$ cat src/rtl/cp0_epc_writer_if.sv
// Bus between the M stage of the pipeline and the CP0 register block.
// Timing contract: there is no valid/ready handshake on this bus. Every input is
// sampled at each rising clock edge, We and eret act as single-cycle strobes, and
// IntReq and DOut respond combinationally in the same cycle as the inputs.
interface cp0_epc_writer_if;
    logic [4:0]  A1;
    logic [4:0]  A2;
    logic [31:0] DIn;
    logic        We;
    logic [31:0] PC;
    logic        bd;
    logic [4:0]  ExcCode_in;
    logic [5:0]  HWInt;
    logic        eret;
    logic        IntReq;
    logic [31:0] EPC_out;
    logic [31:0] DOut;

    // Pipeline side: drives the M-stage request, observes IntReq and the read data
    modport master (
        output A1, A2, DIn, We, PC, bd, ExcCode_in, HWInt, eret,
        input  IntReq, EPC_out, DOut
    );

    // CP0 side
    modport slave (
        input  A1, A2, DIn, We, PC, bd, ExcCode_in, HWInt, eret,
        output IntReq, EPC_out, DOut
    );
endinterface

$ cat src/rtl/cp0_epc_writer.sv
// CP0 register block at the M stage: SR(12), Cause(13), EPC(14), PRId(15).
// Decides exception/interrupt entry (IntReq), records EPC/Cause/EXL on entry,
// serves mfc0 reads and mtc0 writes, and clears EXL on eret.
module cp0_epc_writer #(
    parameter logic [31:0] PRID_VALUE = 32'h0000_2019
) (
    input  logic           clk,
    input  logic           reset,
    cp0_epc_writer_if.slave bus
);
    localparam logic [4:0] REG_SR    = 5'd12;
    localparam logic [4:0] REG_CAUSE = 5'd13;
    localparam logic [4:0] REG_EPC   = 5'd14;
    localparam logic [4:0] REG_PRID  = 5'd15;

    // Only the architecturally meaningful fields are stored; all other bits read 0.
    logic [5:0]  sr_im_q, sr_im_d;
    logic        sr_exl_q, sr_exl_d;
    logic        sr_ie_q, sr_ie_d;
    logic        cause_bd_q, cause_bd_d;
    logic [5:0]  cause_ip_q, cause_ip_d;
    logic [4:0]  cause_exc_q, cause_exc_d;
    logic [31:0] epc_q, epc_d;

    logic        int_pend;
    logic        exc_pend;
    logic        int_req;
    logic [31:0] pc_word;
    logic [31:0] sr_word;
    logic [31:0] cause_word;

    // Pending-request decode; EXL masks everything, and reset forces IntReq low
    // even if ExcCode_in is already non-zero.
    always_comb begin
        int_pend = (|(bus.HWInt & sr_im_q)) & sr_ie_q & ~sr_exl_q;
        exc_pend = (bus.ExcCode_in != 5'd0) & ~sr_exl_q;
        int_req  = ~reset & (int_pend | exc_pend);
        pc_word  = bus.PC & 32'hFFFF_FFFC;
    end

    // Next-state: exception entry overrides mtc0 and eret (the instruction is flushed)
    always_comb begin
        sr_im_d     = sr_im_q;
        sr_exl_d    = sr_exl_q;
        sr_ie_d     = sr_ie_q;
        cause_bd_d  = cause_bd_q;
        cause_exc_d = cause_exc_q;
        epc_d       = epc_q;
        cause_ip_d  = bus.HWInt;
        if (int_req) begin
            sr_exl_d    = 1'b1;
            cause_bd_d  = bus.bd;
            cause_exc_d = int_pend ? 5'd0 : bus.ExcCode_in;
            // A delay-slot victim restarts at its branch; wraps mod 2^32.
            epc_d       = bus.bd ? (pc_word - 32'd4) : pc_word;
        end else begin
            if (bus.We && (bus.A2 == REG_SR)) begin
                sr_im_d  = bus.DIn[15:10];
                sr_exl_d = bus.DIn[1];
                sr_ie_d  = bus.DIn[0];
            end
            if (bus.We && (bus.A2 == REG_EPC)) begin
                epc_d = bus.DIn & 32'hFFFF_FFFC;
            end
            if (bus.eret) begin
                sr_exl_d = 1'b0;
            end
        end
    end

    // Register state with asynchronous clear
    always_ff @(posedge clk or posedge reset) begin
        if (reset) begin
            sr_im_q     <= 6'd0;
            sr_exl_q    <= 1'b0;
            sr_ie_q     <= 1'b0;
            cause_bd_q  <= 1'b0;
            cause_ip_q  <= 6'd0;
            cause_exc_q <= 5'd0;
            epc_q       <= 32'd0;
        end else begin
            sr_im_q     <= sr_im_d;
            sr_exl_q    <= sr_exl_d;
            sr_ie_q     <= sr_ie_d;
            cause_bd_q  <= cause_bd_d;
            cause_ip_q  <= cause_ip_d;
            cause_exc_q <= cause_exc_d;
            epc_q       <= epc_d;
        end
    end

    // Read mux from registered values only: a same-cycle write is not bypassed
    always_comb begin
        sr_word    = {16'd0, sr_im_q, 8'd0, sr_exl_q, sr_ie_q};
        cause_word = {cause_bd_q, 15'd0, cause_ip_q, 3'd0, cause_exc_q, 2'd0};
        case (bus.A1)
            REG_SR:    bus.DOut = sr_word;
            REG_CAUSE: bus.DOut = cause_word;
            REG_EPC:   bus.DOut = epc_q;
            REG_PRID:  bus.DOut = PRID_VALUE;
            default:   bus.DOut = 32'd0;
        endcase
    end

    assign bus.IntReq  = int_req;
    assign bus.EPC_out = epc_q;
endmodule

$ cat src/flat_wrapper.sv
// flat-port wrapper written by rule: the top's interface ports become plain ports
module cp0_epc_writer_flat 
#(
    parameter logic [31:0] PRID_VALUE = 32'h0000_2019
)
  (clk, reset, bus_A1, bus_A2, bus_DIn, bus_We, bus_PC, bus_bd, bus_ExcCode_in, bus_HWInt, bus_eret, bus_IntReq, bus_EPC_out, bus_DOut);
  cp0_epc_writer_if bus_i ();
  input  logic clk;
  input  logic reset;
  input wire logic [$bits(bus_i.A1)-1:0] bus_A1;
  input wire logic [$bits(bus_i.A2)-1:0] bus_A2;
  input wire logic [$bits(bus_i.DIn)-1:0] bus_DIn;
  input wire logic [$bits(bus_i.We)-1:0] bus_We;
  input wire logic [$bits(bus_i.PC)-1:0] bus_PC;
  input wire logic [$bits(bus_i.bd)-1:0] bus_bd;
  input wire logic [$bits(bus_i.ExcCode_in)-1:0] bus_ExcCode_in;
  input wire logic [$bits(bus_i.HWInt)-1:0] bus_HWInt;
  input wire logic [$bits(bus_i.eret)-1:0] bus_eret;
  output wire logic [$bits(bus_i.IntReq)-1:0] bus_IntReq;
  output wire logic [$bits(bus_i.EPC_out)-1:0] bus_EPC_out;
  output wire logic [$bits(bus_i.DOut)-1:0] bus_DOut;
  assign bus_i.A1 = bus_A1;
  assign bus_i.A2 = bus_A2;
  assign bus_i.DIn = bus_DIn;
  assign bus_i.We = bus_We;
  assign bus_i.PC = bus_PC;
  assign bus_i.bd = bus_bd;
  assign bus_i.ExcCode_in = bus_ExcCode_in;
  assign bus_i.HWInt = bus_HWInt;
  assign bus_i.eret = bus_eret;
  assign bus_IntReq = bus_i.IntReq;
  assign bus_EPC_out = bus_i.EPC_out;
  assign bus_DOut = bus_i.DOut;
  cp0_epc_writer #(.PRID_VALUE(PRID_VALUE)) u_core (.clk(clk), .reset(reset), .bus(bus_i));
endmodule
$ cat config.mk
export PLATFORM = asap7
export DESIGN_NAME = cp0_epc_writer_flat
export DESIGN_NICKNAME = d
export VERILOG_FILES = /design/src/rtl/cp0_epc_writer_if.sv /design/src/rtl/cp0_epc_writer.sv /design/src/flat_wrapper.sv
export SDC_FILE = /design/constraint.sdc
export NUM_CORES = 1
export LEC_CHECK = 0
export BUFFER_PORTS_ARGS = -buffer_cell BUFx2_ASAP7_75t_R
export CAP_MARGIN = 30
export CORE_ASPECT_RATIO = 1.1
export CORE_MARGIN = 1
export CORE_UTILIZATION = 38
export CORNER = BC
export CTS_CLUSTER_DIAMETER = 5
export DETAILED_ROUTE_END_ITERATION = 10
export PLACE_DENSITY = 0.73
export SYNTH_ARGS = -nofsm -noshare
export SYNTH_HDL_FRONTEND = slang
export SYNTH_SLANG_ARGS = --single-unit
$ cat constraint.sdc
# times in ps, capacitances in fF
create_clock -name clk -period 371 [get_ports clk]
set_clock_uncertainty 10 [all_clocks]
set_input_delay 55.65 -clock clk [delete_from_list [all_inputs] [get_ports clk]]
set_output_delay 55.65 -clock clk [all_outputs]
set_load 1 [all_outputs]
==> results of run 1 <==
## routing by layer
| metal | track usage | up-vias | wire length (um) |
|---|---|---|---|
| M7 | 0 | - | 0 |
| M6 | 0 | 0 | 0 |
| M5 | 0.0555 | 0 | 143 |
| M4 | 0.0263 | 105 | 152 |
| M3 | 0.177 | 359 | 716 |
| M2 | 0.191 | 2616 | 507 |
| M1 | - | 1902 | - |
## repair_timing
item,in CTS,in global routing
hold buffers,6,0
endpoints found under the hold margin,6,0
setup buffers,0,0
## registers in the layout (all words and copies together) (netlist names)
signal / flops
u_core.bus.EPC_out: 30
u_core.cause_bd_q: 1
u_core.sr_exl_q: 1
u_core.sr_im_q: 6
u_core.cause_ip_q: 6
u_core.cause_exc_q: 5
u_core.sr_ie_q: 1
## kinds of logic (layout without fill, tap and decap cells)
group | count (synthesis) | count (layout)
XOR/XNOR | 23 | 23
AND/OR/NAND/NOR | 176 | 176
buffers and inverters | 96 | 235
AO/OA/AOI/OAI | 101 | 101
other | 2 | 52
flip-flops | 50 | 50
## layout by cell type, fill, tap and decap left out
| cell type | synthesis | routed |
|---|---|---|
| BUFx2 | 28 | 156 |
| INVx1 | 64 | 64 |
| DFFASRHQNx1 | 50 | 50 |
| TIEHIx1 | 1 | 50 |
| OR4x1 | 49 | 49 |
| AND2x2 | 42 | 42 |
| OA21x2 | 28 | 28 |
| AND3x1 | 23 | 23 |
| OAI21x1 | 17 | 17 |
| XNOR2x2 | 16 | 16 |
| OR5x1 | 15 | 15 |
| OR3x1 | 15 | 15 |
| NOR2x1 | 15 | 15 |
| AO21x1 | 14 | 14 |
| OAI22x1 | 9 | 9 |
| AOI21x1 | 8 | 8 |
| NAND2x1 | 6 | 6 |
| OA22x2 | 6 | 6 |
| XOR2x2 | 6 | 6 |
| AO22x1 | 5 | 5 |
| OA211x2 | 5 | 5 |
| BUFx4 | 0 | 5 |
| BUFx3 | 3 | 5 |
| AOI22x1 | 4 | 4 |
| OR2x2 | 3 | 3 |
| OR4x2 | 3 | 3 |
| AO31x2 | 2 | 2 |
| OA31x2 | 2 | 2 |
| AND5x1 | 2 | 2 |
| OR3x4 | 2 | 2 |
| TIELOx1 | 1 | 2 |
| INVx5 | 0 | 2 |
| OR5x2 | 1 | 1 |
| INVx2 | 1 | 1 |
| XNOR2x1 | 1 | 1 |
| OA33x2 | 1 | 1 |
| CKINVDCx6p67 | 0 | 1 |
| BUFx6f | 0 | 1 |
## power breakdown
part	switching [W]	leakage (nW)	internal (W)
clock network	0.0000788	0.659	0.0000408
logic	0.000220	32.6	0.000251
registers	0.0000528	5.96	0.000311
total	0.000351	39.2	0.000603
## metrics by stage
stage          area [um2]  power, W   util
6_report             72.4  0.000954  0.492
5_1_grt              72.4  0.000989  0.492
4_1_cts              72.4  0.000959  0.492
3_5_place_dp         70.9  0.000841  0.481
3_3_place_gp         70.9  0.000835  0.481
2_1_floorplan        59.0  0.000710      -
## cell type report
type | instances | area, um2 | area share
clock inverter | 3 | 0.554 | 0.00765
inverter | 65 | 2.86 | 0.0395
tie | 52 | 2.27 | 0.0314
sequential | 50 | 19.0 | 0.262
clock buffer | 5 | 0.510 | 0.00705
tap | 94 | 2.74 | 0.0378
multi-input combinational | 300 | 32.6 | 0.450
timing repair buffer | 162 | 12.0 | 0.165
## critical path, stage by stage, from the launching register on
cell	delay, ps
DFFASRHQNx1	65
INVx1	14
OR3x1	25
AO31x2	21
AND2x2	18
INVx2	16
BUFx2	20
## worst paths after layout
kind	from	end	slack, ps
hold / removal	bus_eret	u_core.sr_exl_q	5
setup reg to reg	u_core.sr_exl_q	u_core.bus.EPC_out[27]	136
max in group asynchronous	reset	u_core.bus.EPC_out[21]	265
min in group asynchronous	reset	u_core.cause_exc_q[2]	8
hold reg to reg	u_core.cause_exc_q[2]	u_core.cause_exc_q[2]	28
setup / recovery	u_core.sr_exl_q	bus_IntReq	78
==> qor.txt, run 1 <==
leading area contributor after synthesis: DFFASRHQNx1
core box area: 147 um2
Peak supply drop: 0.00313 V
Main synth FF type: DFFASRHQNx1
Mapped Area: 56.8 um2
register area share after synthesis: 0.334
final wirelength: 1.52 mm
Routed Antenna Nets: 0
most common cell in the netlist: INVx1
Final Cycle Share: 0.789
fmax: 3.42 GHz
Diodes inserted: 0
Nets: 726
Min-Delay Path Depth: 2
simple-gate area share of the yosys netlist: 0.296
Max Cap Viol: 0
initial drt markers: 123
Worst Setup End Kind: output port
R2R depth: 6
share of layout cells above drive strength 1: 0.452
async set-reset flop share out of synthesis: 1.00
max_slew headroom: 0.647
outcome: complete, no violations
Synth area leaders: DFFASRHQNx1, OR4x1, AND2x2, OA21x2, INVx1
GRT Util Overall: 0.0913
placed insts: 717
CTS tree: built
hold_ws: 4.55 ps
Slew @ Worst Pin: 113 ps
critical path class: reg2out
router iterations before antenna repair: 3
setup ws final: 78.3 ps
Pwr Density: 13200 mW/mm2
Cells after Synth: 448
IO Count: 155
residual DRC count: 0
Starting Density: 0.385
fillers: 795
Cell Count, Final, Fillers Out: 731
root buf cell: BUFx4
count of cell types in the netlist: 34
Hold Crit Class: in2reg
Seq cells post-synth: 50
first-pass GRT wire length: 2.36 mm
DR vias: 4982
die area: 202 um2
compound-gate portion of the synthesized area: 0.212
Total Neg Setup Slack: 0 ps
worst-path fanout max: 9
setup repair after global routing missed its margin: no
vias in the first global route: 4855
Required @ worst endpoint: 305 ps
Ys Warns: 1
Clock Latency Late Sink: 47 ps
Port Buffers: 150
WP data arrival: 227 ps
die width: 13.7 um
Placer Congestion: 0.575
vias per cell: 6.82
largest family of logic cells by synthesized area: simple AND/OR/NAND/NOR gates
post-synth top area share: 0.334
pre-CTS setup slack: 103 ps
post-synthesis adder-cell area fraction: 0
post-route minimum period: 293 ps
xor/xnor cell area share of the yosys netlist: 0.0652
Layout area overhead: 27.5%
largest net degree at the start of global routing: 49
routed len/inst: 2.08 um
Syn Area/Cell: 0.127 um2
CP Launch Type: register
top post-synthesis cells by count: INVx1, DFFASRHQNx1, OR4x1, AND2x2
H-tree Lvls: 2
Clock Sink Count: 50
count of final hold-check violations: 0
clk slew on worst S/H paths: 23 ps
Lkg Pwr: 39.2 nW
grt total ovfl: 0
CTS max path bufs: 2
Die H: 14.8 um
Final HPWL DP: 1.22 mm
Final setup viols: 0
Final Slew Violations: 0
row cnt: 47
CTS Buf Count: 5
cts repair resizes: 0
No activity file was read; power rests on OpenSTA's default activity.
==> run 2, diff against run 1 <==
--- a/config.mk
+++ b/config.mk
@@ -5,6 +5,7 @@
 export SDC_FILE = /design/constraint.sdc
 export NUM_CORES = 1
 export LEC_CHECK = 0
+export ABC_AREA = 1
 export BUFFER_PORTS_ARGS = -buffer_cell BUFx2_ASAP7_75t_R
 export CAP_MARGIN = 30
 export CORE_ASPECT_RATIO = 1.1
@@ -13,7 +14,7 @@
 export CORNER = BC
 export CTS_CLUSTER_DIAMETER = 5
 export DETAILED_ROUTE_END_ITERATION = 10
-export PLACE_DENSITY = 0.73
+export PLACE_DENSITY = 0.72
 export SYNTH_ARGS = -nofsm -noshare
 export SYNTH_HDL_FRONTEND = slang
 export SYNTH_SLANG_ARGS = --single-unit
==> constraint.sdc (replaced) <==
# times in ps, capacitances in fF
create_clock -name clk -period 310 [get_ports clk]
set_clock_uncertainty 10 [all_clocks]
set_input_delay 46.5 -clock clk [delete_from_list [all_inputs] [get_ports clk]]
set_output_delay 46.5 -clock clk [all_outputs]
set_load 1 [all_outputs]
==> qor.txt, run 2 <==
router iterations before antenna repair: 4 (was 3)
outcome: complete, no violations (unchanged)
CTS Buf Count: 5 (unchanged)
GRT Util Overall: 0.0819 (was 0.0913)
grt total ovfl: 0 (unchanged)
row cnt: 50 (was 47)
share of layout cells above drive strength 1: 0.317 (was 0.452)
die width: 14.4 um (was 13.7 um)
Final setup viols: 0 (unchanged)
Final Slew Violations: 0 (unchanged)
Max Cap Viol: 0 (unchanged)
Synth area leaders: DFFASRHQNx1, NAND2x1, INVx1, OAI21x1, NOR2x1 (was DFFASRHQNx1, OR4x1, AND2x2, OA21x2, INVx1)
Hold Crit Class: in2reg (unchanged)
Critical Path Max Stage Delay: 48 ps (was 65 ps)
compound-gate portion of the synthesized area: 0.196 (was 0.212)
WP data arrival: 262 ps (was 227 ps)
Peak supply drop: 0.00311 V (was 0.00313 V)
Required @ worst endpoint: 330 ps (was 305 ps)
clk slew on worst S/H paths: 24 ps (was 23 ps)
Slew @ Worst Pin: 116 ps (was 113 ps)
setup ws final: 67.9 ps (was 78.3 ps)
Pwr Density: 10300 mW/mm2 (was 13200 mW/mm2)
CP Launch Type: register (unchanged)
count of cell types in the netlist: 35 (was 34)
die area: 225 um2 (was 202 um2)
Clock Sink Count: 50 (unchanged)
fillers: 964 (was 795)
setup repair after global routing missed its margin: no (unchanged)
r2r setup slk: 68 ps (was 136 ps)
leading area contributor after synthesis: DFFASRHQNx1 (unchanged)
combinational group share of total power: 0.457 (was 0.493)
hold endpoint: u_core.sr_ie_q (was u_core.sr_exl_q)
first-pass GRT wire length: 2.36 mm (about the same)
H-tree Lvls: 2 (unchanged)
critical path class: reg2reg (was reg2out)
R2R depth: 8 (was 6)
Ys Warns: 1 (unchanged)
Critical Path Source: u_core.sr_im_q[0] (was u_core.sr_exl_q)
core box area: 166 um2 (was 147 um2)
Final HPWL DP: 1.24 mm (was 1.22 mm)
max_slew headroom: 0.637 (was 0.647)
Mapped Area: 64.1 um2 (was 56.8 um2)
Die H: 15.6 um (was 14.8 um)
pre-CTS setup slack: 60.5 ps (was 103 ps)
worst-path fanout max: 40 (was 9)
simple-gate area share of the yosys netlist: 0.349 (was 0.296)
most common cell in the netlist: INVx1 (unchanged)
Worst Setup End Kind: register (was output port)
cell area after layout: 80.8 um2 (was 72.4 um2)
Pint: 0.000512 W (was 0.000603 W)
total power: 0.000834 W (was 0.000954 W)
Starting Density: 0.386 (was 0.385)
Lkg Pwr: 41.9 nW (was 39.2 nW)
Layout area overhead: 26.1% (was 27.5%)
initial drt markers: 83 (was 123)
vias per cell: 5.93 (was 6.82)
Total Neg Setup Slack: 0 ps (unchanged)
post-synthesis adder-cell area fraction: 0 (unchanged)
DR vias: 5021 (was 4982)
IO Count: 155 (unchanged)
post-route minimum period: 242 ps
commonest cells after routing, fill and taps aside: BUFx2, INVx1, NAND2x1 (was BUFx2, INVx1, DFFASRHQNx1, TIEHIx1, OR4x1)
Seq cells post-synth: 50 (unchanged)
Seq pwr share: 0.363 (was 0.382)
hold_ws: 1.52 ps (was 4.55 ps)
Final Cycle Share: 0.781
register area share after synthesis: 0.296 (was 0.334)
Syn Area/Cell: 0.118 um2 (was 0.127 um2)
CTS max path bufs: 2 (unchanged)
async set-reset flop share out of synthesis: 1.00 (unchanged)
sw frac: 0.386 (was 0.368)
routed len/inst: 1.75 um (was 2.08 um)
post-synth top area share: 0.296 (was 0.334)
final wirelength: 1.48 mm (was 1.52 mm)
largest net degree at the start of global routing: 48 (was 49)
Slowest cell on crit path: DFFASRHQNx1 (unchanged)
Placer Congestion: 0.562 (was 0.575)
residual DRC count: 0 (unchanged)
xor/xnor cell area share of the yosys netlist: 0.0455 (was 0.0652)
largest family of logic cells by synthesized area: simple AND/OR/NAND/NOR gates (unchanged)
Post-DP Area: 79.1 um2 (was 70.9 um2)
Main synth FF type: DFFASRHQNx1 (unchanged)
hold wc startpoint: bus_DIn[0] (was bus_eret)
reg2reg start: u_core.sr_im_q[0] (was u_core.sr_exl_q)
Nets: 836 (was 726)
commonest non-fill, non-tap cell in the layout: BUFx2 (unchanged)
Largest register FFs: 30 (unchanged)
Clock Latency Late Sink: 46 ps (was 47 ps)
root buf cell: BUFx4 (unchanged)
Diodes inserted: 0 (unchanged)
Clk pwr share: 0.179 (was 0.125)
Routed Antenna Nets: 0 (unchanged)
CP cell instances: OAI22x1, NOR2x1, AOI21x1, OAI21x1, BUFx6f, BUFx6f, OA21x2, OAI21x1 (was INVx1, OR3x1, AO31x2, AND2x2, INVx2, BUFx2)
count of final hold-check violations: 0 (unchanged)
Port Buffers: 150 (unchanged)
top post-synthesis cells by count: INVx1, NAND2x1, NOR2x1, DFFASRHQNx1, OAI21x1 (was INVx1, DFFASRHQNx1, OR4x1, AND2x2)
Reg2Reg Capture Point: u_core.bus.EPC_out[11] (was u_core.bus.EPC_out[27])
Min-Delay Path Depth: 3 (was 2)
vias in the first global route: 4789 (was 4855)
cts repair resizes: 0 (unchanged)
CTS tree: built (unchanged)
fmax: 4.13 GHz
Cells after Synth: 542 (was 448)
sw power: 0.000322 W (was 0.000351 W)
-- run 2: how the worst max path moves through the flow --
stage                             endpoint  slack, ps  cells after the start
finish              u_core.bus.EPC_out[11]         68                      8
detailed placement  u_core.bus.EPC_out[13]         60                      8
global placement    u_core.bus.EPC_out[14]         61                      8
global route                    bus_IntReq         66                      6
floorplan           u_core.bus.EPC_out[13]        111                      8
CTS                             bus_IntReq         73                      6
-- run 2: final cells by class --
| cell class | instances | area, um2 | area share |
|---|---|---|---|
| multi-input cells | 349 | 37.8 | 0.468 |
| tie cells | 52 | 2.27 | 0.0281 |
| clock buffers | 6 | 0.744 | 0.00920 |
| well taps | 100 | 2.92 | 0.0361 |
| repair buffers | 170 | 12.7 | 0.157 |
| flip-flops and latches | 50 | 19.0 | 0.235 |
| inverters | 118 | 5.22 | 0.0646 |
| clock inverters | 2 | 0.190 | 0.00235 |
-- run 2: power groups by stage --
stage          registers, W  clock network [W]  logic [W]
3_5_place_dp       0.000310                  0   0.000379
6_report           0.000303           0.000150   0.000381
2_1_floorplan      0.000309                  0   0.000272
5_1_grt            0.000306           0.000159   0.000402
3_3_place_gp       0.000310                  0   0.000378
4_1_cts            0.000303           0.000152   0.000383
-- run 2: layer usage --
metal  vias to the layer above  wire [um]  global-route usage
M4                         100        135              0.0236
M3                         288        694               0.162
M5                           0        101              0.0347
M6                           0          0                   0
M7                           -          0                   0
M2                        2594        552               0.180
M1                        2039          -                   -
-- run 2: kinds of logic (layout without fill, tap and decap cells) --
kind of cell | after synthesis | in the layout
other | 2 | 52
buffers and inverters | 141 | 296
xor gates and xnor gates | 18 | 18
AOI/OAI and AO/OA | 112 | 112
DFF | 50 | 50
and+or+nand+nor | 219 | 219
-- run 2: timing repair --
action,CTS,global route
endpoints found under the hold margin,9,3
setup buffers,0,0
hold buffers,8,3
-- run 2: worst max-delay path, delay by kind of cell, from the launching register on --
kind	cells	cell delay, ps
simple gates	1	12
buf+inv	2	60
flops	1	48
compound gates	5	69
-- run 2: metrics by stage --
stage / cells / util
finish: 847 / 0.486
global route: 847 / 0.486
CTS: 844 / 0.485
detailed placement: 828 / 0.476
global placement: 828 / 0.476
floorplan: 592 / -
==> run 3, diff against run 2 <==
==> constraint.sdc (replaced) <==
# times in ps, capacitances in fF
create_clock -name clk -period 236 [get_ports clk]
set_clock_uncertainty 10 [all_clocks]
set_input_delay 35.4 -clock clk [delete_from_list [all_inputs] [get_ports clk]]
set_output_delay 35.4 -clock clk [all_outputs]
set_load 1 [all_outputs]
==> qor.txt, run 3 (synthesized netlist as in run 2, its figures left out) <==
initial drt markers: 68 (was 83)
Final Slew Violations: 0 (unchanged)
Post-DP Area: 80.2 um2 (was 79.1 um2)
setup repair after global routing missed its margin: no (unchanged)
Nets: 863 (was 836)
hold wc startpoint: bus_DIn[1] (was bus_DIn[0])
Final HPWL DP: 1.27 mm (was 1.24 mm)
CTS max path bufs: 2 (unchanged)
Routed Antenna Nets: 0 (unchanged)
Worst Setup End Kind: output port (was register)
Final setup viols: 0 (unchanged)
router iterations before antenna repair: 4 (unchanged)
Largest register FFs: 30 (unchanged)
largest net degree at the start of global routing: 46 (was 48)
Clock Sink Count: 50 (unchanged)
IO Count: 155 (unchanged)
Clock Latency Late Sink: 44 ps (was 46 ps)
outcome: complete, no violations (unchanged)
residual DRC count: 0 (unchanged)
clk slew on worst S/H paths: 22 ps (was 24 ps)
worst-path fanout max: 2 (was 40)
Total Neg Setup Slack: 0 ps (unchanged)
GRT Util Overall: 0.0836 (was 0.0819)
Final Cycle Share: 0.968
Placer Congestion: 0.559 (was 0.562)
critical path class: reg2out (was reg2reg)
setup ws final: 7.60 ps (was 67.9 ps)
routed len/inst: 1.75 um (about the same)
CTS tree: built (unchanged)
Slew @ Worst Pin: 87.9 ps (was 116 ps)
fmax: 4.38 GHz
row cnt: 50 (unchanged)
Die H: 15.6 um (unchanged)
Max Cap Viol: 0 (unchanged)
first-pass GRT wire length: 2.42 mm (was 2.36 mm)
Hold Crit Class: in2reg (unchanged)
grt total ovfl: 0 (unchanged)
Port Buffers: 150 (unchanged)
CTS Buf Count: 5 (unchanged)
register area: 19.0 um2 (unchanged)
WP data arrival: 183 ps (was 262 ps)
Multi-input gate area: 37.8 um2 (unchanged)
commonest cells after routing, fill and taps aside: BUFx2, INVx1, NAND2x1 (unchanged)
die width: 14.4 um (unchanged)
share of layout cells above drive strength 1: 0.344 (was 0.317)
Peak supply drop: 0.00423 V (was 0.00311 V)
reg2reg start: u_core.sr_im_q[2] (was u_core.sr_im_q[0])
pre-CTS setup slack: 19.3 ps (was 60.5 ps)
vias in the first global route: 4981 (was 4789)
Required @ worst endpoint: 191 ps (was 330 ps)
commonest non-fill, non-tap cell in the layout: BUFx2 (unchanged)
root buf cell: BUFx4 (unchanged)
hold_ws: 2.58 ps (was 1.52 ps)
H-tree Lvls: 2 (unchanged)
post-route minimum period: 228 ps
final wirelength: 1.53 mm (was 1.48 mm)
count of final hold-check violations: 0 (unchanged)
fillers: 986 (was 964)
max_slew headroom: 0.725 (was 0.637)
cell area after layout: 83.2 um2 (was 80.8 um2)
Starting Density: 0.386 (unchanged)
CP Launch Type: register (unchanged)
Critical Path Source: u_core.sr_im_q[2] (was u_core.sr_im_q[0])
core box area: 166 um2 (unchanged)
vias per cell: 6.02 (was 5.93)
DR vias: 5262 (was 5021)
die area: 225 um2 (unchanged)
Layout area overhead: 29.8% (was 26.1%)
Diodes inserted: 0 (unchanged)
total power: 0.00109 W (was 0.000834 W)
Pwr Density: 13100 mW/mm2 (was 10300 mW/mm2)
Lkg Pwr: 44.4 nW (was 41.9 nW)
==> run 3: report_power, final <==
part | switching, W | internal, W
Combinational | 0.000294 | 0.000227
Sequential | 0.0000242 | 0.000374
Clock | 0.000106 | 0.0000616
==> run 3: through the flow <==
step,util,instances
floorplan,-,592
global placement,0.482,836
finish,0.501,874
CTS,0.500,873
detailed placement,0.482,836
global route,0.501,874
==> run 3: critical path, stage by stage, from the launching register on <==
cell         delay [ps]
DFFASRHQNx1          48
OAI22x1              14
NOR2x1               12
AOI21x1              14
OAI21x1              10
INVx1                11
BUFx3                15
BUFx2                13
==> run 3: area by class of cell <==
| cell class | count | area share |
|---|---|---|
| inverters | 118 | 0.0631 |
| multi-input cells | 349 | 0.455 |
| clock buffers | 6 | 0.00701 |
| repair buffers | 197 | 0.183 |
| well taps | 100 | 0.0351 |
| clock inverters | 2 | 0.00193 |
| flip-flops and latches | 50 | 0.228 |
| tie cells | 52 | 0.0273 |
==> run 3: timing repair <==
action | CTS | global route
hold buffers | 27 | 0
setup buffers | 2 | 1
hold endpoints to repair | 21 | 0
pin swaps | 1 | 2
endpoints found under the setup margin | 1 | 1
resized for setup | 0 | 2
==> run 3: worst paths after layout <==
path                                     endpoint  slack [ps]  cells past startpoint
hold / removal                    u_core.sr_exl_q           3                      4
setup reg to reg           u_core.bus.EPC_out[30]           9                      8
max in group asynchronous  u_core.bus.EPC_out[11]         190                      3
min in group asynchronous   u_core.cause_exc_q[3]           5                      3
setup / recovery                       bus_IntReq           8                      7
hold reg to reg                    u_core.sr_ie_q          34                      1
==> run 3: layer usage <==
metal	vias up	routed length, um	GRT usage
M4	104	145	0.0236
M5	0	101	0.0338
M3	307	752	0.174
M1	2094	-	-
M6	0	0	0
M7	-	0	0
M2	2757	531	0.176
